--- config.mk ---
export PLATFORM = ihp-sg13g2
export DESIGN_NAME = st_bus_tx
export DESIGN_NICKNAME = d
export VERILOG_FILES = /design/src/rtl/st_bus_pkg.sv /design/src/rtl/st_bus_timing.sv /design/src/rtl/st_bus_tx.sv
export SDC_FILE = /design/constraint.sdc
export NUM_CORES = 1
export LEC_CHECK = 0
export BUFFER_PORTS_ARGS = -buffer_cell sg13g2_buf_1
export CAP_MARGIN = 20
export CORE_MARGIN = 25
export CORE_UTILIZATION = 60
export CTS_CLUSTER_SIZE = 5
export DETAILED_ROUTE_END_ITERATION = 16
export HOLD_SLACK_MARGIN = 0.05
export PLACE_DENSITY_LB_ADDON = 0.08
export SKIP_LAST_GASP = 1
export SLEW_MARGIN = 20
export SYNTH_ARGS = -nofsm -noshare
export SYNTH_HDL_FRONTEND = slang
export SYNTH_SLANG_ARGS = --single-unit
--- constraint.sdc ---
create_clock -name clk -period 1.8 [get_ports clk]
set_input_delay 0.36 -clock clk [delete_from_list [all_inputs] [get_ports clk]]
set_output_delay 0.36 -clock clk [all_outputs]
set_load 0.05 [all_outputs]
--- src/rtl/st_bus_pkg.sv ---
// st_bus_pkg: shared ST-BUS frame constants and channel type
package st_bus_pkg;
  localparam int FRAME_C4 = 512;
  localparam int CHANNELS = 32;
  localparam int BITS_PER_CH = 8;
  localparam logic [BITS_PER_CH-1:0] IDLE_BYTE = 8'hFF;
  typedef logic [4:0] ch_t;
endpackage

--- src/rtl/st_bus_timing.sv ---
// st_bus_timing: C4/F0 generation plus bit-boundary and load strobes
module st_bus_timing
  import st_bus_pkg::*;
#(
  parameter int DIV = 4
) (
  input  logic clk,
  input  logic reset,
  input  logic i_en,
  output logic o_c4,
  output logic o_f0,
  output logic o_frame_start,
  output logic o_bit,
  output logic o_load,
  output ch_t  o_ch
);
  localparam int DW = $clog2(DIV);
  localparam int CW = $clog2(FRAME_C4);
  logic [DW-1:0] r_div;
  logic [DW-1:0] w_div_nxt;
  logic [CW-1:0] r_cnt;
  logic [CW-1:0] w_cnt_nxt;
  logic          r_c4;
  logic          r_f0;
  logic          r_fs;
  logic          w_div_end;
  logic          w_wrap;
  // next counter values; a low enable parks both counters at the frame start
  always_comb begin
    w_div_end = r_div == DW'(DIV - 1);
    w_wrap    = w_div_end && r_cnt == CW'(FRAME_C4 - 1);
    w_div_nxt = (!i_en || w_div_end) ? '0 : r_div + DW'(1);
    w_cnt_nxt = !i_en ? '0 : r_cnt + CW'(w_div_end);
  end
  // c4/f0 are registered from the next counter state so they line up with it
  always_ff @(posedge clk or posedge reset) begin
    if (reset) begin
      r_div <= '0;
      r_cnt <= '0;
      r_c4  <= 1'b1;
      r_f0  <= 1'b1;
      r_fs  <= 1'b0;
    end else begin
      r_div <= w_div_nxt;
      r_cnt <= w_cnt_nxt;
      r_c4  <= w_div_nxt < DW'(DIV / 2);
      r_f0  <= w_cnt_nxt != CW'(FRAME_C4 - 1);
      r_fs  <= i_en && w_wrap;
    end
  end
  assign o_c4          = r_c4;
  assign o_f0          = r_f0;
  assign o_frame_start = r_fs;
  assign o_bit         = i_en && w_div_end && r_cnt[0];
  assign o_load        = i_en && w_div_end && (&r_cnt[3:0]);
  assign o_ch          = r_cnt[CW-1 -: 5];
endmodule

--- src/rtl/st_bus_tx.sv ---
// st_bus_tx: ST-BUS timing master with a one-byte holding stage and serial shifter
module st_bus_tx
  import st_bus_pkg::*;
#(
  parameter int DIV = 4
) (
  input  logic                   clk,
  input  logic                   reset,
  input  logic                   en,
  input  logic [BITS_PER_CH-1:0] ch_data,
  input  logic                   ch_valid,
  output logic                   ch_ready,
  output ch_t                    ch_num,
  output logic                   c4,
  output logic                   f0,
  output logic                   dstx,
  output logic                   frame_start,
  output logic                   underrun
);
  logic                   r_run;
  logic                   r_full;
  logic [BITS_PER_CH-1:0] r_hold;
  logic [BITS_PER_CH-1:0] r_shift;
  logic                   w_run;
  logic                   w_bit;
  logic                   w_load;
  logic                   w_accept;
  ch_t                    w_ch;
  st_bus_timing #(.DIV(DIV)) u_timing (
    .clk           (clk),
    .reset         (reset),
    .i_en          (en),
    .o_c4          (c4),
    .o_f0          (f0),
    .o_frame_start (frame_start),
    .o_bit         (w_bit),
    .o_load        (w_load),
    .o_ch          (w_ch)
  );
  // handshake and status; r_run keeps them idle until the first edge out of reset
  always_comb begin
    w_run    = en && r_run;
    ch_ready = w_run && !r_full && !w_load;
    w_accept = ch_valid && ch_ready;
    ch_num   = w_run ? ch_t'((int'(w_ch) + 1) % CHANNELS) : '0;
    underrun = w_run && w_load && !r_full;
    dstx     = r_shift[BITS_PER_CH-1];
  end
  // holding/shift pipeline: load wins over shift, accepts never land on a load cycle
  always_ff @(posedge clk or posedge reset) begin
    if (reset) begin
      r_run   <= 1'b0;
      r_full  <= 1'b0;
      r_hold  <= IDLE_BYTE;
      r_shift <= IDLE_BYTE;
    end else if (!en) begin
      r_run   <= 1'b0;
      r_full  <= 1'b0;
      r_shift <= IDLE_BYTE;
    end else begin
      r_run <= 1'b1;
      if (w_load) begin
        r_shift <= r_full ? r_hold : IDLE_BYTE;
        r_full  <= 1'b0;
      end else begin
        if (w_bit) r_shift <= {r_shift[BITS_PER_CH-2:0], 1'b1};
        if (w_accept) begin
          r_hold <= ch_data;
          r_full <= 1'b1;
        end
      end
    end
  end
endmodule

==> reports/qor.yml, run 1 <==
clock_tree:
  cts_tree: "built"
  path_clk_slew_ps: 50
  clockBufferDepth: 2
  cts-root-buf: "buf_2"
  cts.sinks: 32
  cts_setup_buffers: 0
  cts_buffers: 9
  cts_max_level: 3
  clock_latency_ps: 230
  cts_resized: 0
  holdBufCountCts: 0
critical_path:
  required_ps: 1440
  start_kind: "register"
  max_stage_delay_ps: 230
  reg2regPathDepth: 4
  r2r-start: "u_timing.r_div[0]"
  worstPathMaxFanout: 6
  worst_setup_path_end_kind: "output port"
  critPathSlowestCell: "dfrbpq_1"
  worstPathArrival_ps: 1170
  r2r-end: "r_shift[4]"
  timing_worst_setup_path_type: "reg2out"
  r2r_slack_ps: 470
  crit_start: "u_timing.r_div[0]"
  crit_chain: "and3_1 -> nand2_1 -> nor2b_1 -> buf_1"
power_and_ir_drop:
  ir_drop_v: 0.00305
  total_power_mw: 1.38
  leakage_nw: 93.0
  powerDensity_mw_per_mm2: 471
floorplanning:
  die_height_um: 117
  tapCellCount: 0
  dieArea_sq_mm: 0.0136
  ioPinCount: 23
  start_util_pct: 62.9
  die_x_um: 117
  core_area_sq_mm: 0.00426
  num_rows: 17
synth:
  ys_ff_latch: 32
  syn_area_sq_mm: 0.00268
  synth_cell_types: 22
  synthCells: 145
  synth.avg_cell_area_sq_um: 18.5
  seq_area_frac_synth_pct: 58.6
  yosysWarnings: 1
  syn_nets: 157
finish:
  syn2layout_area_growth_pct: 9.42
  regArea_sq_mm: 0.00157
  multiInputGateArea_sq_um: 974
  final_nets: 193
  drive_gt1_share_pct: 5.59
  design_area_sq_mm: 0.00293
  diodes: 0
  fillers: 221
  layout_commonest_cell: "dfrbpq_1"
  mostFrequentLayoutCells: "32 x dfrbpq_1, 30 x buf_1, 23 x nor2_1"
timing:
  tns_ps: 0
  finClkSkew_ps: 6.75
  post-route-period-util_pct: 85.0
  min_period_ps: 1530
  finalSetupViolations: 0
  final_max_slew_viol_count: 0
  rsz0062_at_grt: "false"
  timing.fmax_mhz: 654
  drv_fanout: 0
  relSlewSlack_pct: 84.2
  finalHoldViolations: 0
  tightest_slew_ps: 395
global_routing:
  grtUsageTotal_pct: 4.69
  grt_max_degree: 9
  first_global_vias: 1122
  antenna_found_initial: 0
  grt_overflow: 0
  grt_pass1_wl_mm: 7.04
routing:
  vias_per_cell: 6.01
  post_drt_wl_per_cell_um: 23.5
  routed_wl_mm: 4.21
  drc: 0
  firstDrtPassIters: 4
  antenna_left: 0
  wl_metal3_mm: 1.74
  dr_wl_metal4_um: 189
  drt_iter0_drc: 73
  metal2_length_mm: 2.27
  vias: 1076
hold_path:
  min_path_type: "in2reg"
  holdPathStages: 1
  timing.hold.worst.start: "en"
  min_to: "r_run"
placement:
  gp_congestion: 0.489
  portBuffers: 22
  dp_hpwl_mm: 3.28
  place_area_sq_mm: 0.00285
run:
  cap_violations: 0
run_status:
  run_status: "completed"
## worst max-delay path, delay by kind of cell (launching register included)
kind                   cells  cell delay, ps
flip-flops                 1             230
buffers and inverters      1             220
AND/OR/NAND/NOR            3             490
## flip-flops by register name, summed over array words and instances (netlist names)
name / count
u_timing.o_frame_start: 1
u_timing.o_c4: 1
r_full: 1
u_timing.o_f0: 1
u_timing.r_cnt: 9
u_timing.r_div: 2
r_run: 1
r_shift: 8
r_hold: 8
## logic make-up after synthesis
| group | Yosys count | share of synthesized area [%] |
|---|---|---|
| AND/OR/NAND/NOR | 52 | 16.4 |
| buffers and inverters | 21 | 5.02 |
| XOR/XNOR | 15 | 8.14 |
| AO/OA/AOI/OAI | 17 | 6.43 |
| multiplexers | 8 | 5.42 |
| flip-flops | 32 | 58.6 |
## metrics by stage
step	utilization, %	setup slack, ps	hold WS (ps)	cells
2_1_floorplan	-	490	263	145
3_3_place_gp	66.9	319	285	170
3_5_place_dp	66.9	282	284	170
4_1_cts	68.8	238	284	179
5_1_grt	68.8	131	274	179
6_report	68.8	270	292	179
## layout make-up
class / instances / share of cell area, %
flip-flops and latches: 32 / 53.5
multi-input cells: 92 / 33.3
repair buffers: 30 / 7.43
clock buffers: 9 / 2.79
inverters: 16 / 2.97
## how the worst max path moves through the flow
stage          cells past startpoint  slack [ps]        to
2_1_floorplan                      3         490  underrun
3_3_place_gp                       5         320  underrun
3_5_place_dp                       5         280  underrun
4_1_cts                            4         240  underrun
5_1_grt                            4         130  underrun
6_report                           4         270  underrun
## metal layers
| layer | GRT usage (%) | up-vias | part of all wire (%) |
|---|---|---|---|
| Metal2 | 13.1 | 476 | 54 |
| Metal3 | 6.45 | 27 | 41 |
| Metal4 | 0 | 0 | 4.5 |
| Metal1 | - | 573 | - |
| Metal5 | 0 | - | 0 |
## power breakdown
| group | switching, mW | total, mW | internal (mW) |
|---|---|---|---|
| sequential | 0.0209 | 1.05 | 1.03 |
| combinational | 0.0497 | 0.0885 | 0.0388 |
| clock | 0.143 | 0.241 | 0.0976 |
## synthesized netlist by cell type
master | instances | area, sq um
dfrbpq_1 | 32 | 1570
nor2_1 | 23 | 167
inv_1 | 16 | 87.1
xnor2_1 | 10 | 145
nand2_1 | 9 | 65.3
a21oi_1 | 8 | 72.6
mux2_1 | 8 | 145
a22oi_1 | 7 | 75.9
nor3_1 | 6 | 54.4
nand3_1 | 5 | 45.4
xor2_1 | 5 | 72.6
and2_1 | 2 | 18.1
and3_1 | 2 | 25.4
buf_1 | 2 | 14.5
buf_2 | 2 | 18.1
nand4_1 | 2 | 21.8
a221oi_1 | 1 | 14.5
buf_4 | 1 | 14.5
nor2b_1 | 1 | 9.07
nor4_1 | 1 | 10.9
nor4_2 | 1 | 21.8
o21ai_1 | 1 | 9.07
(Power assumes the default switching activity.)
==> run 2: changes to the inputs <==
--- a/config.mk
+++ b/config.mk
@@ -8,7 +8,7 @@
 export BUFFER_PORTS_ARGS = -buffer_cell sg13g2_buf_1
 export CAP_MARGIN = 20
 export CORE_MARGIN = 25
-export CORE_UTILIZATION = 60
+export CORE_UTILIZATION = 50
 export CTS_CLUSTER_SIZE = 5
 export DETAILED_ROUTE_END_ITERATION = 16
 export HOLD_SLACK_MARGIN = 0.05
==> constraint.sdc (replaced) <==
create_clock -name clk -period 1.4 [get_ports clk]
set_input_delay 0.28 -clock clk [delete_from_list [all_inputs] [get_ports clk]]
set_output_delay 0.28 -clock clk [all_outputs]
set_load 0.05 [all_outputs]
==> run 2 against run 1 <==
Against the previous run:
- core utilization down 6.3 points
- hold slack worse by 82 ps
- non-clock buffer count up 9
- highest routed layer unchanged
- critical path type unchanged
- final area up 5.3%
- sequential cell count unchanged
- count of clock-buffer cells in the layout unchanged
- critical path depth unchanged
==> reports/qor.yml, run 2 (synthesis results as in run 1) <==
timing:
  setup_ws_ps: 88.1  # was 270 ps
  finalSetupViolations: 0  # unchanged
  drv_fanout: 0  # unchanged
  finClkSkew_ps: 5.53  # was 6.75 ps
  final_max_slew_viol_count: 0  # unchanged
  holdWs_ps: 210  # was 292 ps
  rsz0062_at_grt: "true"  # was false
  min_period_ps: 1310
  post-route-period-util_pct: 93.7
  timing.fmax_mhz: 762
  finalHoldViolations: 0  # unchanged
  tightest_slew_ps: 329  # was 395 ps
  relSlewSlack_pct: 86.9  # was 84.2%
critical_path:
  r2r_slack_ps: 190  # was 470 ps
  worst_setup_path_end_kind: "output port"  # unchanged
  crit_start: "u_timing.r_cnt[5]"  # was u_timing.r_div[0]
  worstPathMaxFanout: 5  # was 6
  r2r-start: "u_timing.r_div[0]"  # unchanged
  timing_worst_setup_path_type: "reg2out"  # unchanged
  required_ps: 1120  # was 1440 ps
  start_kind: "register"  # unchanged
  reg2regPathDepth: 5  # was 4
  worstPathArrival_ps: 1030  # was 1170 ps
clock_tree:
  cts_buffers: 9  # unchanged
  cts-root-buf: "buf_4"  # was buf_2
  cts_max_level: 3  # unchanged
  clockBufferDepth: 2  # unchanged
  holdBufCountCts: 0  # unchanged
  clock_latency_ps: 220  # was 230 ps
  cts_tree: "built"  # unchanged
  cts.sinks: 32  # unchanged
  path_clk_slew_ps: 40  # was 50 ps
floorplanning:
  core_area_sq_mm: 0.00493  # was 0.00426 sq mm
  dieArea_sq_mm: 0.0152  # was 0.0136 sq mm
  tapCellCount: 0  # unchanged
  ioPinCount: 23  # unchanged
  die_x_um: 123  # was 117 um
  num_rows: 18  # was 17
  start_util_pct: 54.3  # was 62.9%
  die_height_um: 123  # was 117 um
routing:
  wl_metal3_mm: 2.17  # was 1.74 mm
  post_drt_wl_per_cell_um: 23.1  # was 23.5 um
  vias_per_cell: 5.83  # was 6.01
  vias: 1096  # was 1076
  dr_wl_metal4_um: 47  # was 189 um
  drc: 0  # unchanged
  firstDrtPassIters: 4  # unchanged
  drt_iter0_drc: 36  # was 73
  metal2_length_mm: 2.13  # was 2.27 mm
  routed_wl_mm: 4.34  # was 4.21 mm
  antenna_left: 0  # unchanged
placement:
  dp_hpwl_mm: 3.36  # was 3.28 mm
  placed_cells: 177  # was 170
  place_ws_ps: 193  # was 282 ps
  place_area_sq_mm: 0.00293  # was 0.00285 sq mm
  gp_congestion: 0.484  # was 0.489
  portBuffers: 22  # unchanged
global_routing:
  grt_max_degree: 9  # unchanged
  metal3_usage_pct: 7.18  # was 6.45%
  grt_overflow: 0  # unchanged
  metal4_usage_pct: 0  # unchanged
  grt_pass1_wl_mm: 7.08  # was 7.04 mm
  first_global_vias: 1173  # was 1122
  antenna_found_initial: 0  # unchanged
  busiest_layer: "Metal2"  # unchanged
  grtUsagemetal2_pct: 10.1  # was 13.1%
  grtUsageTotal_pct: 4.25  # was 4.69%
hold_path:
  min_path_type: "in2reg"  # unchanged
  holdPathStages: 1  # unchanged
  timing.hold.worst.start: "en"  # unchanged
finish:
  largest_registers: "u_timing.r_cnt (9), r_hold (8), r_shift (8)"  # unchanged
  mostFrequentLayoutCells: "35 x buf_1, 32 x dfrbpq_1, 23 x nor2_1"  # was 32 x dfrbpq_1, 30 x buf_1, 23 x nor2_1
  largest_register_ffs: 9  # unchanged
  fin_cells: 188  # was 179
  fin_util_pct: 62.5  # was 68.8%
  syn2layout_area_growth_pct: 15.2  # was 9.42%
  design_area_sq_mm: 0.00308  # was 0.00293 sq mm
  top_register: "u_timing.r_cnt"  # unchanged
  diodes: 0  # unchanged
  fillers: 277  # was 221
  layout_commonest_cell: "buf_1"  # was dfrbpq_1
  final_nets: 202  # was 193
  drive_gt1_share_pct: 7.98  # was 5.59%
power_and_ir_drop:
  ir_drop_v: 0.00737  # was 0.00305 V
  powerDensity_mw_per_mm2: 621  # was 471 mW/mm^2
  leakage_nw: 125  # was 93.0 nW
run:
  cap_violations: 0  # unchanged
run_status:
  run_status: "completed"  # unchanged
[run 2: cell count changes in the layout (fill, tap and decap cells not counted), sizes merged]
| cell | delta |
|---|---|
| buf | +9 |
[run 2: final timing paths]
check                              to
max                         ch_num[4]
min                             r_run
max reg2reg                r_shift[5]
min reg2reg                r_shift[0]
max in group asynchronous  r_shift[6]
min in group asynchronous      r_full
[run 2: final cells by class]
cell class / instances / area [sq um] / area share (%)
repair buffers: 39 / 319 / 10.4
multi-input cells: 92 / 978 / 31.7
inverters: 16 / 87.1 / 2.83
flip-flops and latches: 32 / 1570 / 50.9
clock buffers: 9 / 131 / 4.24
[run 2: through the flow]
stage | setup TNS (ps) | total power, mW
detailed placement | 0 | 1.49
global route | -64.2 | 1.98
CTS | 0 | 1.93
floorplan | 0 | 1.45
global placement | 0 | 1.48
finish | 0 | 1.91
[run 2: routing by layer]
metal | part of all wire (%) | vias up
Metal2 | 49 | 493
Metal5 | 0 | -
Metal3 | 50 | 12
Metal4 | 1.1 | 0
Metal1 | - | 591
[run 2: repair_timing]
item	4_1_cts	5_1_grt
setup endpoints to repair	1	2
gates resized for setup	1	1
gates cloned	0	0
setup buffers	0	2
pin swaps	0	1
[run 2: power breakdown]
part / internal (mW) / switching, mW
clock network: 0.234 / 0.205
registers: 1.33 / 0.0289
logic: 0.0543 / 0.0643
total: 1.62 / 0.298
[run 2: worst max-delay path, stage by stage (launching register included)]
cell,delay [ps]
dfrbpq_1,240
nand4_1,200
xor2_1,140
nor2_1,80
buf_2,160
==> run 3: changes to the inputs <==
--- a/config.mk
+++ b/config.mk
@@ -5,6 +5,7 @@
 export SDC_FILE = /design/constraint.sdc
 export NUM_CORES = 1
 export LEC_CHECK = 0
+export ABC_AREA = 1
 export BUFFER_PORTS_ARGS = -buffer_cell sg13g2_buf_1
 export CAP_MARGIN = 20
 export CORE_MARGIN = 25
==> run 3 against run 2 <==
Against the previous run:
- global-route usage up 0.11 points
- routed wire length up 6.1%
- clock power down 1%
- combinational power fell by 6%
- register-to-register slack about the same
- final area up 2.8%
- largest cell class unchanged
- count of clock-buffer cells in the layout is the same
- final cell count up 16%
- total power shrank 1.4%
- sequential power barely moved
- hold slack lost 28 ps
- synthesized cell count rose by 14%
- critical endpoint unchanged
==> reports/qor.yml, run 3 <==
global_routing:
  grtUsageTotal_pct: 4.36  # was 4.25%
  grt_pass1_wl_mm: 7.30  # was 7.08 mm
  first_global_vias: 1232  # was 1173
  antenna_found_initial: 0  # unchanged
  grt_max_degree: 9  # unchanged
  grt_overflow: 0  # unchanged
run_status:
  run_status: "completed"  # unchanged
critical_path:
  max_stage_delay_ps: 200  # was 240 ps
  r2r-start: "u_timing.r_div[0]"  # unchanged
  required_ps: 1120  # about the same
  reg2regPathDepth: 8  # was 5
  r2r_slack_ps: 200  # was 190 ps
  timing_worst_setup_path_type: "reg2out"  # unchanged
  r2r-end: "u_timing.o_f0"  # was r_shift[5]
  crit_chain: "nand2_2 -> inv_2 -> nand2_2 -> nor2_2 -> xnor2_1 -> nor2b_2 -> buf_8"  # was nand4_1 -> xor2_1 -> nor2_1 -> buf_2
  critPathSlowestCell: "dfrbpq_2"  # was dfrbpq_1
  worstPathArrival_ps: 1100  # was 1030 ps
  worstPathMaxFanout: 4  # was 5
  cp_common_cell: "nand2_2"
  worst-path-buf-inv: 2  # was 1
  crit_family: "simple AND/OR/NAND/NOR gates"  # unchanged
  start_kind: "register"  # unchanged
  worst_setup_path_end_kind: "output port"  # unchanged
timing:
  finalHoldViolations: 0  # unchanged
  drv_fanout: 0  # unchanged
  final_max_slew_viol_count: 0  # unchanged
  post-route-period-util_pct: 98.4  # was 93.7%
  min_period_ps: 1380  # was 1310 ps
  finClkSkew_ps: 5.49  # was 5.53 ps
  timing.fmax_mhz: 726  # was 762 MHz
  relSlewSlack_pct: 87.6  # was 86.9%
  rsz0062_at_grt: "true"  # unchanged
  finalSetupViolations: 0  # unchanged
  tightest_slew_ps: 311  # was 329 ps
finish:
  final_nets: 232  # was 202
  drive_gt1_share_pct: 15.6  # was 7.98%
  layout_commonest_cell: "buf_1"  # unchanged
  regArea_sq_mm: 0.00157  # about the same
  largest_registers: "u_timing.r_cnt (9), r_hold (8), r_shift (8)"  # unchanged
  fin_util_pct: 64.3  # was 62.5%
  fillers: 249  # was 277
  design_area_sq_mm: 0.00317  # was 0.00308 sq mm
  fin_cells: 218  # was 188
  largest_register_ffs: 9  # unchanged
  mostFrequentLayoutCells: "40 x buf_1, 28 x nand2_1, 28 x dfrbpq_1"  # was 35 x buf_1, 32 x dfrbpq_1, 23 x nor2_1
  top_register: "u_timing.r_cnt"  # unchanged
  diodes: 0  # unchanged
  multiInputGateArea_sq_um: 963  # was 978 sq um
  syn2layout_area_growth_pct: 18.6  # was 15.2%
floorplanning:
  die_x_um: 123  # about the same
  start_util_pct: 54.2  # was 54.3%
  num_rows: 18  # unchanged
  core_area_sq_mm: 0.00493  # unchanged
  tapCellCount: 0  # unchanged
  dieArea_sq_mm: 0.0152  # about the same
  die_height_um: 123  # about the same
  ioPinCount: 23  # unchanged
hold_path:
  min_to: "r_run"  # unchanged
  timing.hold.worst.start: "en"  # unchanged
  holdPathStages: 1  # unchanged
  min_path_type: "in2reg"  # unchanged
routing:
  firstDrtPassIters: 4  # unchanged
  post_drt_wl_per_cell_um: 21.1  # was 23.1 um
  drt_iter0_drc: 72  # was 36
  vias: 1235  # was 1096
  vias_per_cell: 5.67  # was 5.83
  routed_wl_mm: 4.61  # was 4.34 mm
  drc: 0  # unchanged
  antenna_left: 0  # unchanged
clock_tree:
  cts_max_level: 3  # unchanged
  cts_tree: "built"  # unchanged
  cts.sinks: 32  # unchanged
  path_clk_slew_ps: 40  # about the same
  clockBufferDepth: 2  # unchanged
  holdBufCountCts: 0  # unchanged
  cts-root-buf: "buf_4"  # unchanged
  cts_buffers: 9  # unchanged
  clock_latency_ps: 220  # about the same
power_and_ir_drop:
  powerDensity_mw_per_mm2: 595  # was 621 mW/mm^2
  leakage_nw: 126  # was 125 nW
  ir_drop_v: 0.00730  # was 0.00737 V
synth:
  seq_area_frac_synth_pct: 58.7  # was 58.6%
  yosysMostFrequentCell: "dfrbpq_1"  # unchanged
  synth_top_cell_by_area: "dfrbpq_1"  # unchanged
  synth_flop_cell: "dfrbpq_1"  # unchanged
  synth_cell_types: 20  # was 22
  yosysWarnings: 1  # unchanged
  synth.top_cell.area_share_pct: 58.7  # was 58.6%
  syn_area_sq_mm: 0.00267  # was 0.00268 sq mm
  syn_nets: 178  # was 157
  ys_ff_latch: 32  # unchanged
  synth.avg_cell_area_sq_um: 16.1  # was 18.5 sq um
  synthCells: 166  # was 145
  synth_area_leaders: "dfrbpq_1 59%, nand2_1 8.1%, a21oi_1 6.1%, nor2_1 4.9%, inv_1 4.1%"  # was dfrbpq_1 59%, nor2_1 6.2%, mux2_1 5.4%, xnor2_1 5.4%, inv_1 3.3%
  synthTopCellsByCount: "32 x dfrbpq_1, 30 x nand2_1, 20 x inv_1"  # was 32 x dfrbpq_1, 23 x nor2_1, 16 x inv_1
placement:
  place_area_sq_mm: 0.00290  # was 0.00293 sq mm
  gp_congestion: 0.479  # was 0.484
  placed_cells: 200  # was 177
  dp_hpwl_mm: 3.44  # was 3.36 mm
  portBuffers: 22  # unchanged
run:
  cap_violations: 0  # unchanged
-- run 3: cell types whose count changed after synthesis, sizes merged, moves of 3 or more --
cell and change:
inv +6, xnor2 -8, o21ai +11, a22oi -7, a21oi +10, nand2 +23, xor2 -5, nor2b +6
mux2 -8, buf -3
-- run 3: how the worst max path moves through the flow --
stage	slack (ps)	start	depth (start not counted)	to
after floorplan	80	en	7	r_hold[0]
after global placement	150	u_timing.r_cnt[5]	7	ch_num[4]
after detailed placement	90	u_timing.r_cnt[5]	7	ch_num[4]
after CTS	-6	u_timing.r_cnt[5]	7	ch_num[4]
after global routing	-60	u_timing.r_cnt[5]	7	ch_num[4]
final	20	u_timing.r_cnt[5]	7	ch_num[4]
-- run 3: layout make-up --
class,count,area share (%)
multi-input cells,110,30.4
flip-flops and latches,32,49.7
repair buffers,45,11.8
clock buffers,9,4.12
inverters,22,3.95
-- run 3: logic make-up after synthesis --
kind of cell / Yosys count / share of synthesized area (%)
AND/OR/NAND/NOR: 78 / 24.2
XOR/XNOR: 2 / 1.09
AO/OA/AOI/OAI: 30 / 10.2
flip-flops: 32 / 58.7
buffers and inverters: 24 / 5.84
-- run 3: routing by layer --
metal	global-route usage (%)	routed length (um)	up-vias
Metal1	-	-	660
Metal4	0	194	0
Metal5	0	0	-
Metal2	11.4	2450	545
Metal3	6.59	1970	30
-- run 3: what timing repair did --
action | 4_1_cts | 5_1_grt
setup endpoints to repair | 4 | 4
resized for setup | 7 | 10
gates cloned | 0 | 0
pin swaps | 2 | 5
hold endpoints to repair | 0 | 0
setup buffers | 1 | 8
-- run 3: stage by stage --
stage | TNS [ps] | setup slack [ps] | hold slack, ps | power (mW)
global placement | 0 | 146 | 279 | 1.46
CTS | -6.32 | -6.32 | 178 | 1.89
global route | -76.4 | -63.4 | 162 | 1.96
finish | 0 | 22.5 | 182 | 1.89
floorplan | 0 | 83.1 | 267 | 1.42
detailed placement | 0 | 93.0 | 283 | 1.46
-- run 3: power by group --
group	internal, mW	total, mW	switching [mW]
sequential	1.32	1.34	0.0218
clock	0.234	0.434	0.199
combinational	0.0404	0.112	0.0715
